--- src/rtl/systolic_mx_matmul_os.sv ---
// Output-stationary MX-integer systolic matmul with per-PE accumulators
// and optional accumulation across successive tiles for K-splitting.
module systolic_mx_matmul_os #(
  parameter int PE_rows        = 2,
  parameter int PE_cols        = 2,
  parameter int vec_elem_count = 8,
  parameter int k              = 2,
  parameter int bit_width      = 8,
  parameter int scale_width    = 8,
  parameter int scale_bias     = 127,
  parameter int acc_width      = 32,
  parameter int out_width      = 16,
  localparam int block_count   = vec_elem_count / k
) (
  input  logic i_clk,
  input  logic i_rst,
  input  logic i_valid,
  output logic o_ready,
  input  logic i_acc,
  input  logic [PE_rows-1:0][vec_elem_count-1:0][bit_width-1:0] A_i,
  input  logic [PE_rows-1:0][block_count-1:0][scale_width-1:0] S_A_i,
  input  logic [vec_elem_count-1:0][PE_cols-1:0][bit_width-1:0] B_i,
  input  logic [block_count-1:0][PE_cols-1:0][scale_width-1:0] S_B_i,
  output logic o_valid,
  input  logic i_ready,
  output logic [PE_rows-1:0][PE_cols-1:0][out_width-1:0] C_o,
  output logic [PE_rows-1:0][PE_cols-1:0] o_sat
);

  localparam int last_t = block_count + PE_rows + PE_cols - 1;
  localparam int tw     = $clog2(last_t + 1);
  localparam int pw     = 2 * bit_width + $clog2(k) + 1;
  localparam int shw    = scale_width + 2;

  localparam logic signed [acc_width-1:0] sat_hi =
    {{(acc_width-out_width+1){1'b0}}, {(out_width-1){1'b1}}};
  localparam logic signed [acc_width-1:0] sat_lo = ~sat_hi;

  typedef logic [k-1:0][bit_width-1:0] blk_t;
  typedef logic [scale_width-1:0] scl_t;
  typedef enum logic [1:0] {IDLE, FEED, DONE} state_t;

  state_t state, state_nx;
  logic [tw-1:0] t;
  logic accept, feed_end;

  logic [PE_rows-1:0][vec_elem_count-1:0][bit_width-1:0] a_buf;
  logic [PE_rows-1:0][block_count-1:0][scale_width-1:0] sa_buf;
  logic [vec_elem_count-1:0][PE_cols-1:0][bit_width-1:0] b_buf;
  logic [block_count-1:0][PE_cols-1:0][scale_width-1:0] sb_buf;

  blk_t a_inj_d [PE_rows];
  scl_t a_inj_s [PE_rows];
  logic a_inj_v [PE_rows];
  blk_t b_inj_d [PE_cols];
  scl_t b_inj_s [PE_cols];
  logic b_inj_v [PE_cols];

  blk_t a_q_d [PE_rows][PE_cols];
  scl_t a_q_s [PE_rows][PE_cols];
  logic a_q_v [PE_rows][PE_cols];
  blk_t b_q_d [PE_rows][PE_cols];
  scl_t b_q_s [PE_rows][PE_cols];
  logic b_q_v [PE_rows][PE_cols];

  logic signed [acc_width-1:0] term [PE_rows][PE_cols];
  logic signed [acc_width-1:0] acc  [PE_rows][PE_cols];

  function automatic logic signed [acc_width-1:0] mx_term(
    input blk_t a,
    input blk_t b,
    input scl_t sa,
    input scl_t sb
  );
    logic signed [2*bit_width-1:0] pr;
    logic signed [pw-1:0] p;
    logic signed [shw-1:0] sh;
    logic [shw-1:0] mag;
    logic signed [acc_width-1:0] pe;
    p = '0;
    for (int m = 0; m < k; m++) begin
      pr = $signed(a[m]) * $signed(b[m]);
      p  = p + pw'(pr);
    end
    sh  = $signed({2'b00, sa}) + $signed({2'b00, sb})
        - shw'(2 * scale_bias);
    mag = sh[shw-1] ? shw'(-sh) : shw'(sh);
    pe  = acc_width'(p);
    // Shifting fully out of the accumulator gives zero in both directions
    if (32'(mag) >= acc_width) mx_term = '0;
    else if (sh[shw-1])        mx_term = pe >>> mag;
    else                       mx_term = pe <<< mag;
  endfunction

  assign accept   = i_valid && o_ready;
  assign feed_end = (state == FEED) && (t == tw'(last_t));

  always_ff @(posedge i_clk or posedge i_rst) begin
    if (i_rst) state <= IDLE;
    else       state <= state_nx;
  end

  always_comb begin
    state_nx = state;
    o_ready  = 1'b0;
    o_valid  = 1'b0;
    unique case (state)
      IDLE: begin
        o_ready = 1'b1;
        if (i_valid) state_nx = FEED;
      end
      FEED: if (feed_end) state_nx = DONE;
      DONE: begin
        o_valid = 1'b1;
        if (i_ready) state_nx = IDLE;
      end
      default: state_nx = IDLE;
    endcase
  end

  always_ff @(posedge i_clk or posedge i_rst) begin
    if (i_rst) begin
      t      <= '0;
      a_buf  <= '0;
      sa_buf <= '0;
      b_buf  <= '0;
      sb_buf <= '0;
    end else if (accept) begin
      t      <= '0;
      a_buf  <= A_i;
      sa_buf <= S_A_i;
      b_buf  <= B_i;
      sb_buf <= S_B_i;
    end else if (state == FEED) begin
      t <= t + tw'(1);
    end
  end

  // Skewed injection: row i / column j take block b at t = b+i / b+j
  always_comb begin
    for (int i = 0; i < PE_rows; i++) begin
      a_inj_d[i] = '0;
      a_inj_s[i] = '0;
      a_inj_v[i] = 1'b0;
      for (int b = 0; b < block_count; b++)
        if (state == FEED && int'(t) == b + i) begin
          a_inj_v[i] = 1'b1;
          a_inj_s[i] = sa_buf[i][b];
          for (int m = 0; m < k; m++)
            a_inj_d[i][m] = a_buf[i][b*k+m];
        end
    end
    for (int j = 0; j < PE_cols; j++) begin
      b_inj_d[j] = '0;
      b_inj_s[j] = '0;
      b_inj_v[j] = 1'b0;
      for (int b = 0; b < block_count; b++)
        if (state == FEED && int'(t) == b + j) begin
          b_inj_v[j] = 1'b1;
          b_inj_s[j] = sb_buf[b][j];
          for (int m = 0; m < k; m++)
            b_inj_d[j][m] = b_buf[b*k+m][j];
        end
    end
  end

  always_ff @(posedge i_clk or posedge i_rst) begin
    if (i_rst) begin
      for (int i = 0; i < PE_rows; i++)
        for (int j = 0; j < PE_cols; j++) begin
          a_q_d[i][j] <= '0;
          a_q_s[i][j] <= '0;
          a_q_v[i][j] <= 1'b0;
          b_q_d[i][j] <= '0;
          b_q_s[i][j] <= '0;
          b_q_v[i][j] <= 1'b0;
        end
    end else begin
      for (int i = 0; i < PE_rows; i++) begin
        a_q_d[i][0] <= a_inj_d[i];
        a_q_s[i][0] <= a_inj_s[i];
        a_q_v[i][0] <= a_inj_v[i];
        for (int j = 1; j < PE_cols; j++) begin
          a_q_d[i][j] <= a_q_d[i][j-1];
          a_q_s[i][j] <= a_q_s[i][j-1];
          a_q_v[i][j] <= a_q_v[i][j-1];
        end
      end
      for (int j = 0; j < PE_cols; j++) begin
        b_q_d[0][j] <= b_inj_d[j];
        b_q_s[0][j] <= b_inj_s[j];
        b_q_v[0][j] <= b_inj_v[j];
        for (int i = 1; i < PE_rows; i++) begin
          b_q_d[i][j] <= b_q_d[i-1][j];
          b_q_s[i][j] <= b_q_s[i-1][j];
          b_q_v[i][j] <= b_q_v[i-1][j];
        end
      end
    end
  end

  always_comb begin
    for (int i = 0; i < PE_rows; i++)
      for (int j = 0; j < PE_cols; j++)
        term[i][j] = mx_term(a_q_d[i][j], b_q_d[i][j],
                             a_q_s[i][j], b_q_s[i][j]);
  end

  always_ff @(posedge i_clk or posedge i_rst) begin
    if (i_rst) begin
      for (int i = 0; i < PE_rows; i++)
        for (int j = 0; j < PE_cols; j++)
          acc[i][j] <= '0;
    end else begin
      for (int i = 0; i < PE_rows; i++)
        for (int j = 0; j < PE_cols; j++)
          if (accept && !i_acc)
            acc[i][j] <= '0;
          else if (a_q_v[i][j] && b_q_v[i][j])
            acc[i][j] <= acc[i][j] + term[i][j];
    end
  end

  always_ff @(posedge i_clk or posedge i_rst) begin
    if (i_rst) begin
      C_o   <= '0;
      o_sat <= '0;
    end else if (feed_end) begin
      for (int i = 0; i < PE_rows; i++)
        for (int j = 0; j < PE_cols; j++)
          unique case (1'b1)
            acc[i][j] > sat_hi: begin
              C_o[i][j]   <= sat_hi[out_width-1:0];
              o_sat[i][j] <= 1'b1;
            end
            acc[i][j] < sat_lo: begin
              C_o[i][j]   <= sat_lo[out_width-1:0];
              o_sat[i][j] <= 1'b1;
            end
            default: begin
              C_o[i][j]   <= acc[i][j][out_width-1:0];
              o_sat[i][j] <= 1'b0;
            end
          endcase
    end
  end

endmodule

--- config.mk ---
export PLATFORM = asap7
export DESIGN_NAME = systolic_mx_matmul_os
export DESIGN_NICKNAME = d
export VERILOG_FILES = /design/src/rtl/systolic_mx_matmul_os.sv
export SDC_FILE = /design/constraint.sdc
export NUM_CORES = 2
export LEC_CHECK = 0
export BUFFER_PORTS_ARGS = -buffer_cell BUFx4_ASAP7_75t_R
export CAP_MARGIN = 20
export CORE_ASPECT_RATIO = 0.75
export CORE_MARGIN = 1
export CORE_UTILIZATION = 40
export CORNER = WC
export CTS_BUF_LIST = BUFx2_ASAP7_75t_R BUFx4_ASAP7_75t_R BUFx8_ASAP7_75t_R
export CTS_CLUSTER_SIZE = 12
export DETAILED_ROUTE_END_ITERATION = 16
export HOLD_SLACK_MARGIN = 15.0
export PLACE_DENSITY_LB_ADDON = 0.08
export RECOVER_POWER = 100
export REMOVE_ABC_BUFFERS = 1
export SLEW_MARGIN = 0
export SYNTH_ARGS = -nofsm -noshare
export SYNTH_HDL_FRONTEND = slang
export SYNTH_SLANG_ARGS = --single-unit
--- constraint.sdc ---
# times in ps, capacitances in fF
create_clock -name i_clk -period 5540 [get_ports i_clk]
set_input_delay 831 -clock i_clk [delete_from_list [all_inputs] [get_ports i_clk]]
set_output_delay 831 -clock i_clk [all_outputs]
set_load 2 [all_outputs]
# [Yosys cells after proc, flatten, opt, wreduce, memory -nomap -nowiden]
# Index checks and enable logic that the tools add are counted.
[word_totals] out_inout_bits=70 register_bits=781 input_bits=389
[op_classes] n_mux=76 add_sub_neg=21 n_shift=8 reduce_logical=21 order_cmp=12 n_mul=8 n_eq_ne=10
[op_table] op="$mux 32" n=16
[op_table] op="$mux 16" n=16
[op_table] op="$add 32x32->32" n=4
[op_table] op="$gt 32x16->1 const B" n=4
[op_table] op="$lt 32x16->1 const B" n=4
[op_table] op="$mul 8x8->16" n=8
[op_table] op="$mux 8" n=16
[op_table] op="$pmux 16 s2" n=4
[op_table] op="$sshl 17x10->32" n=4
[op_table] op="$sshr 17x10->32" n=4
[op_table] op="$add 16x16->17" n=4
[op_table] op="$ge 10x6->1 const B" n=4
[op_table] op="$mux 10" n=4
[op_table] op="$neg 10->10" n=4
[op_table] op="$sub 9x8->10 const B" n=4
[op_table] op="$add 8x8->9" n=4
[op_table] op="$mux 1" n=14
[op_table] op="$eq 3x3->1 const B" n=4
[op_table] op="$logic_and 1x1->1" n=9
[op_table] op="$reduce_bool 2->1" n=4
[op_table] op="$reduce_or 2->1" n=4
[op_table] op="$mux 2" n=3
[op_table] op="$mux 3" n=2
[op_table] op="$ne 2x2->1 const B" n=3
[op_table] op="9 further kinds" n=9

# [Logic depth before layout (Yosys ltp)]
[depth] ltp_word=10 mapped_depth=40 depth_no_buf=34

# [Least setup slack after synthesis]
# Ideal clock, no wire load.
[synth_timing] path_kind="reg2reg" start="reg b_q_d[56] (netlist bit)" end="reg acc[127] (netlist bit)" slack_ps=3626.1 arrival_ps=1876.5 path_buffers=3 stages_incl_launch_ff=36 period_less_slack_ps=1913.9 cell_sequence="DFFASRHQNx1 -> BUFx2 -> BUFx2 -> OR2x2 -> BUFx2 -> OR3x1 -> INVx1 -> FAx1 -> XOR2x2 -> FAx1 -> INVx1 -> FAx1 -> XOR2x2 -> FAx1 -> INVx1 -> FAx1 -> MAJx2 -> OAI21x1 -> NAND3x1 -> OA211x2 -> XNOR2x2 -> OA211x2 -> AOI221x1 -> AOI211x1 -> OR3x1 -> AO32x1 -> MAJx2 -> AO21x1 -> AO211x2 -> AO21x1 -> AO21x1 -> AO222x2 -> OR3x1 -> AND3x1 -> OR5x1 -> OAI21x1"
[synth_between] elab_chain_len=8 word_cells_on_any_way=9 classes_between="2 x add/sub; 1 x mul; 2 x shift; 4 x mux"
[synth_lines] element="start, declared" line_no="62" source="blk_t b_q_d [PE_rows][PE_cols];"
[synth_lines] element="start signal, assigned by index" line_no="190" source="b_q_d[0][j] <= b_inj_d[j];"
[synth_lines] element="start signal, assigned by index" line_no="194" source="b_q_d[i][j] <= b_q_d[i-1][j];"
[synth_lines] element="$mul 8x8->16 (*)" line_no="82" source="pr = $signed(a[m]) * $signed(b[m]);"
[synth_lines] element="$add 16x16->17 (*)" line_no="83" source="p = p + pw'(pr);"
[synth_lines] element="$sshl 17x10->32 or $sshr 17x10->32 (tied branches)" line_no="92, 91"
[synth_lines] element="$mux 32 (*)" line_no="91" source="else if (sh[shw-1]) mx_term = pe >>> mag;"
[synth_lines] element="$mux 32 (*)" line_no="90" source="if (32'(mag) >= acc_width) mx_term = '0;"
[synth_lines] element="$add 32x32->32 (*)" line_no="220" source="acc[i][j] <= acc[i][j] + term[i][j];"
[synth_lines] element="$mux 32 (*)" line_no="219" source="else if (a_q_v[i][j] && b_q_v[i][j])"
[synth_lines] element="$mux 32 (*)" line_no="217" source="if (accept && !i_acc)"
[synth_lines] element="end signal, assigned by index" line_no="220"
[synth_lines] element="end, declared" line_no="67" source="logic signed [acc_width-1:0] acc [PE_rows][PE_cols];"
# Every way passes the cells marked *; elsewhere a longest branch is shown, timed or not. The select of a mux whose other input is x is not followed.
# A chain may end at the register's enable or synchronous reset.

# [Worst setup path after layout]
[layout_timing] start="reg a_q_d[63] (netlist bit)" end="reg acc[127] (netlist bit)"
[layout_between] elab_chain_len=8 word_cells_on_any_way=9 classes_between="2 x add/sub; 1 x mul; 2 x shift; 4 x mux"
[layout_lines] element="start, declared" line_no="59" source="blk_t a_q_d [PE_rows][PE_cols];"
[layout_lines] element="start signal, assigned by index" line_no="180" source="a_q_d[i][0] <= a_inj_d[i];"
[layout_lines] element="start signal, assigned by index" line_no="184" source="a_q_d[i][j] <= a_q_d[i][j-1];"
[layout_lines] element="$mul 8x8->16 (*)" line_no="82"
[layout_lines] element="$add 16x16->17 (*)" line_no="83"
[layout_lines] element="$sshl 17x10->32 or $sshr 17x10->32 (tied branches)" line_no="92, 91"
[layout_lines] element="$mux 32 (*)" line_no="91"
[layout_lines] element="$mux 32 (*)" line_no="90"
[layout_lines] element="$add 32x32->32 (*)" line_no="220"
[layout_lines] element="$mux 32 (*)" line_no="219"
[layout_lines] element="$mux 32 (*)" line_no="217"
# Marked as above.

==> reports/qor.txt <==
Residual DRC: 0
Wirelength per Cell: 2.97 um
relative max-transition margin: -1.22
# rows: 173
Post-synth top flop: DFFASRHQNx1
outcome: finished, violations left
Yosys warnings: 1
vias in the first global route: 77832
startpoint types: flop
Synth Instances: 9216
fillcell total: 15163
die area: 0.00316 mm2
slowest cell on the critical path: FAx1
Overall Global Routing Usage: 0.117
largest cells by area after synthesis: DFFASRHQNx1, FAx1, XNOR2x2, OA21x2, INVx1
Critical Path Max Stage Delay: 203 ps
initial drt markers: 2260
first-pass detailed-route iteration total: 6
num ports: 459
area leader, netlist: DFFASRHQNx1
CORE AREA: 0.00292 mm2
reg-to-reg critical path startpoint: a_q_d[63]$_DFF_PP0_
Cell Area, Synth: 0.00117 mm2
max cap viols: 1
CTS H-tree depth: 3
hold_sp: b_q_v[2]$_DFF_PP0_
post-CTS resize count: 0
first-pass GRT wire length: 47000 um
Critical Path RT: 5657 ps
largest net degree at the start of global routing: 88
Routed Antenna Nets: 0
clock sinks: 781
synthesized area per cell: 0.127 um2
final worst clock skew: 18.5 ps
worst min-delay path class: reg2reg
Initial Util: 0.402
Seq/Total Area, Yosys: 0.252
TritonCTS clock tree: done
final wirelength: 31700 um
Crit Path Category: reg2reg
area fraction of the dominant cell type after synthesis: 0.252
Die Span Y: 48.9 um
CP Capture Type: flop
non-filler instance count after layout: 10686
failing checks: capacitance limit, slew limit
diodes inserted: 0
worst reg-to-reg path cell count: 33
clock buffer count from CTS: 100
Total Nets Final: 10958
final worst path period need: 2222 ps
arrival time worst endpoint: 2339 ps
most frequent cells after synthesis: INVx1, DFFASRHQNx1, OA21x2
WHS Endpoint: b_q_v[0]$_DFF_PP0_
Post-CTS Hold Buffers: 0
worst reg2reg setup slack: 3319 ps
Post-CTS Setup Bufs: 0
PortBufs: 458
vias per std cell: 8.19
total grt overflow: 0
Max Clk Rate: 450 MHz
worst slew pin tran: 710 ps
Area Growth Syn to Fin: 7.47%
most common cell in the netlist: INVx1
RSZ-0062 raised after global routing: no
share of synthesized flip-flops with an asynchronous set or reset: 1.00
Hold Fails Final Rpt: 0
hold depth: 1
Synth cell types: 51
fraction of the cycle the final worst path needs: 0.401
reg2reg end: acc[127]$_DFFE_PP0P_
setup violators final: 0
Die X: 64.6 um
Vias: 87496
clk buf depth: 3
flops & latches, synth: 781
Clock Latency Late Sink: 161 ps
placed cells: 10501
worst-path maximum fanout: 28
DP HPWL: 25000 um
share of layout cells above drive strength 1: 0.340
Total Neg Setup Slack: 0 ps
Root Buffer: BUFx8
Final Max Tran Viols: 1280
GPL Wtd Cong: 0.614
Reg clk slew, reported paths: 26 ps
==> area by class of cell <==
class,count,area [um2],area share
Multi-Input combinational cell,6530,776,0.615
Tie cell,781,34.2,0.0271
Clock inverter,27,3.27,0.00259
Timing Repair Buffer,588,56.6,0.0449
Tap cell,521,15.2,0.0120
Clock buffer,154,23.1,0.0183
Inverter,1304,57.1,0.0452
Sequential cell,781,296,0.235
==> metal layers <==
metal	wire length, um	vias up	GRT usage	share of wire
M1	-	30796	-	-
M2	13200	50847	0.304	0.42
M3	14700	5219	0.226	0.46
M4	3040	620	0.0295	0.096
M5	717	8	0.0167	0.023
M6	0	6	0	0
M7	2	-	0	0.000063
==> cells by family after synthesis <==
family / after synthesis / share of synthesized area
AOI/OAI and AO/OA: 2519 / 0.259
DFF: 781 / 0.252
xor gates and xnor gates: 670 / 0.0917
buffers and inverters: 1904 / 0.0866
and+or+nand+nor: 2741 / 0.213
other: 1 / 0.0000373
adders and majority gates: 600 / 0.0971
==> worst max path at each step <==
stage                              from                   end  slack (ps)  cells past startpoint
finish              a_q_d[63]$_DFF_PP0_  acc[127]$_DFFE_PP0P_        3319                     33
global route        a_q_d[63]$_DFF_PP0_  acc[127]$_DFFE_PP0P_        3236                     33
CTS                 a_q_d[63]$_DFF_PP0_  acc[127]$_DFFE_PP0P_        3331                     33
detailed placement  a_q_d[63]$_DFF_PP0_  acc[127]$_DFFE_PP0P_        3353                     33
global placement    a_q_d[63]$_DFF_PP0_  acc[127]$_DFFE_PP0P_        3337                     33
floorplan                         i_rst    C_o[0]$_DFFE_PP0P_         856                      1
==> through the flow <==
stage | hold slack (ps) | cell area [um2] | util | setup slack (ps)
after floorplan | 79.8 | 1160 | - | 856
after global placement | 82.3 | 1240 | 0.424 | 3337
after detailed placement | 82.2 | 1240 | 0.424 | 3353
after CTS | 83.1 | 1260 | 0.433 | 3331
after global routing | 87.0 | 1260 | 0.432 | 3236
final | 82.1 | 1260 | 0.432 | 3319
==> registers in the layout, indices dropped and copies added (netlist names), 4 cells and up <==
signal and flops:
b_q_v 4, C_o 64, sb_buf 64, a_q_d 64, sa_buf 64, a_buf 128, b_q_d 64, o_sat 4
b_buf 128, acc 128, b_q_s 32, a_q_s 32
==> cell usage in the layout, fill, tap and decap left out, drive strengths merged, types with 33 or more instances in the layout <==
cell | synthesis | layout
INV | 1304 | 1326
DFFASRHQN | 781 | 781
TIEHI | 1 | 781
BUF | 600 | 742
OA21 | 657 | 657
NOR2 | 576 | 576
AO21 | 545 | 545
NAND2 | 515 | 515
FA | 483 | 483
XNOR2 | 481 | 481
OR2 | 427 | 427
AND2 | 414 | 414
AND3 | 267 | 267
OR3 | 261 | 261
AOI21 | 208 | 208
OA211 | 199 | 199
AO221 | 197 | 197
XOR2 | 189 | 189
OAI22 | 161 | 161
OAI21 | 147 | 147
MAJ | 117 | 117
OR4 | 80 | 80
AND4 | 69 | 69
AO32 | 67 | 67
AOI211 | 61 | 61
OA31 | 59 | 59
AO31 | 49 | 49
NOR3 | 48 | 48
NAND3 | 46 | 46
AO211 | 33 | 33
==> worst max-delay path, delay by kind of cell (launching register included) <==
family                     cells  cell delay [ps]
AOI/OAI and AO/OA             12              677
adders and majority gates      6              532
and+or+nand+nor                8              434
buffers and inverters          6              272
DFF                            1              170
xor gates and xnor gates       1               80
Power is not shown: default switching activity piles up to over one toggle a cycle in this logic, so the estimate is an artifact.
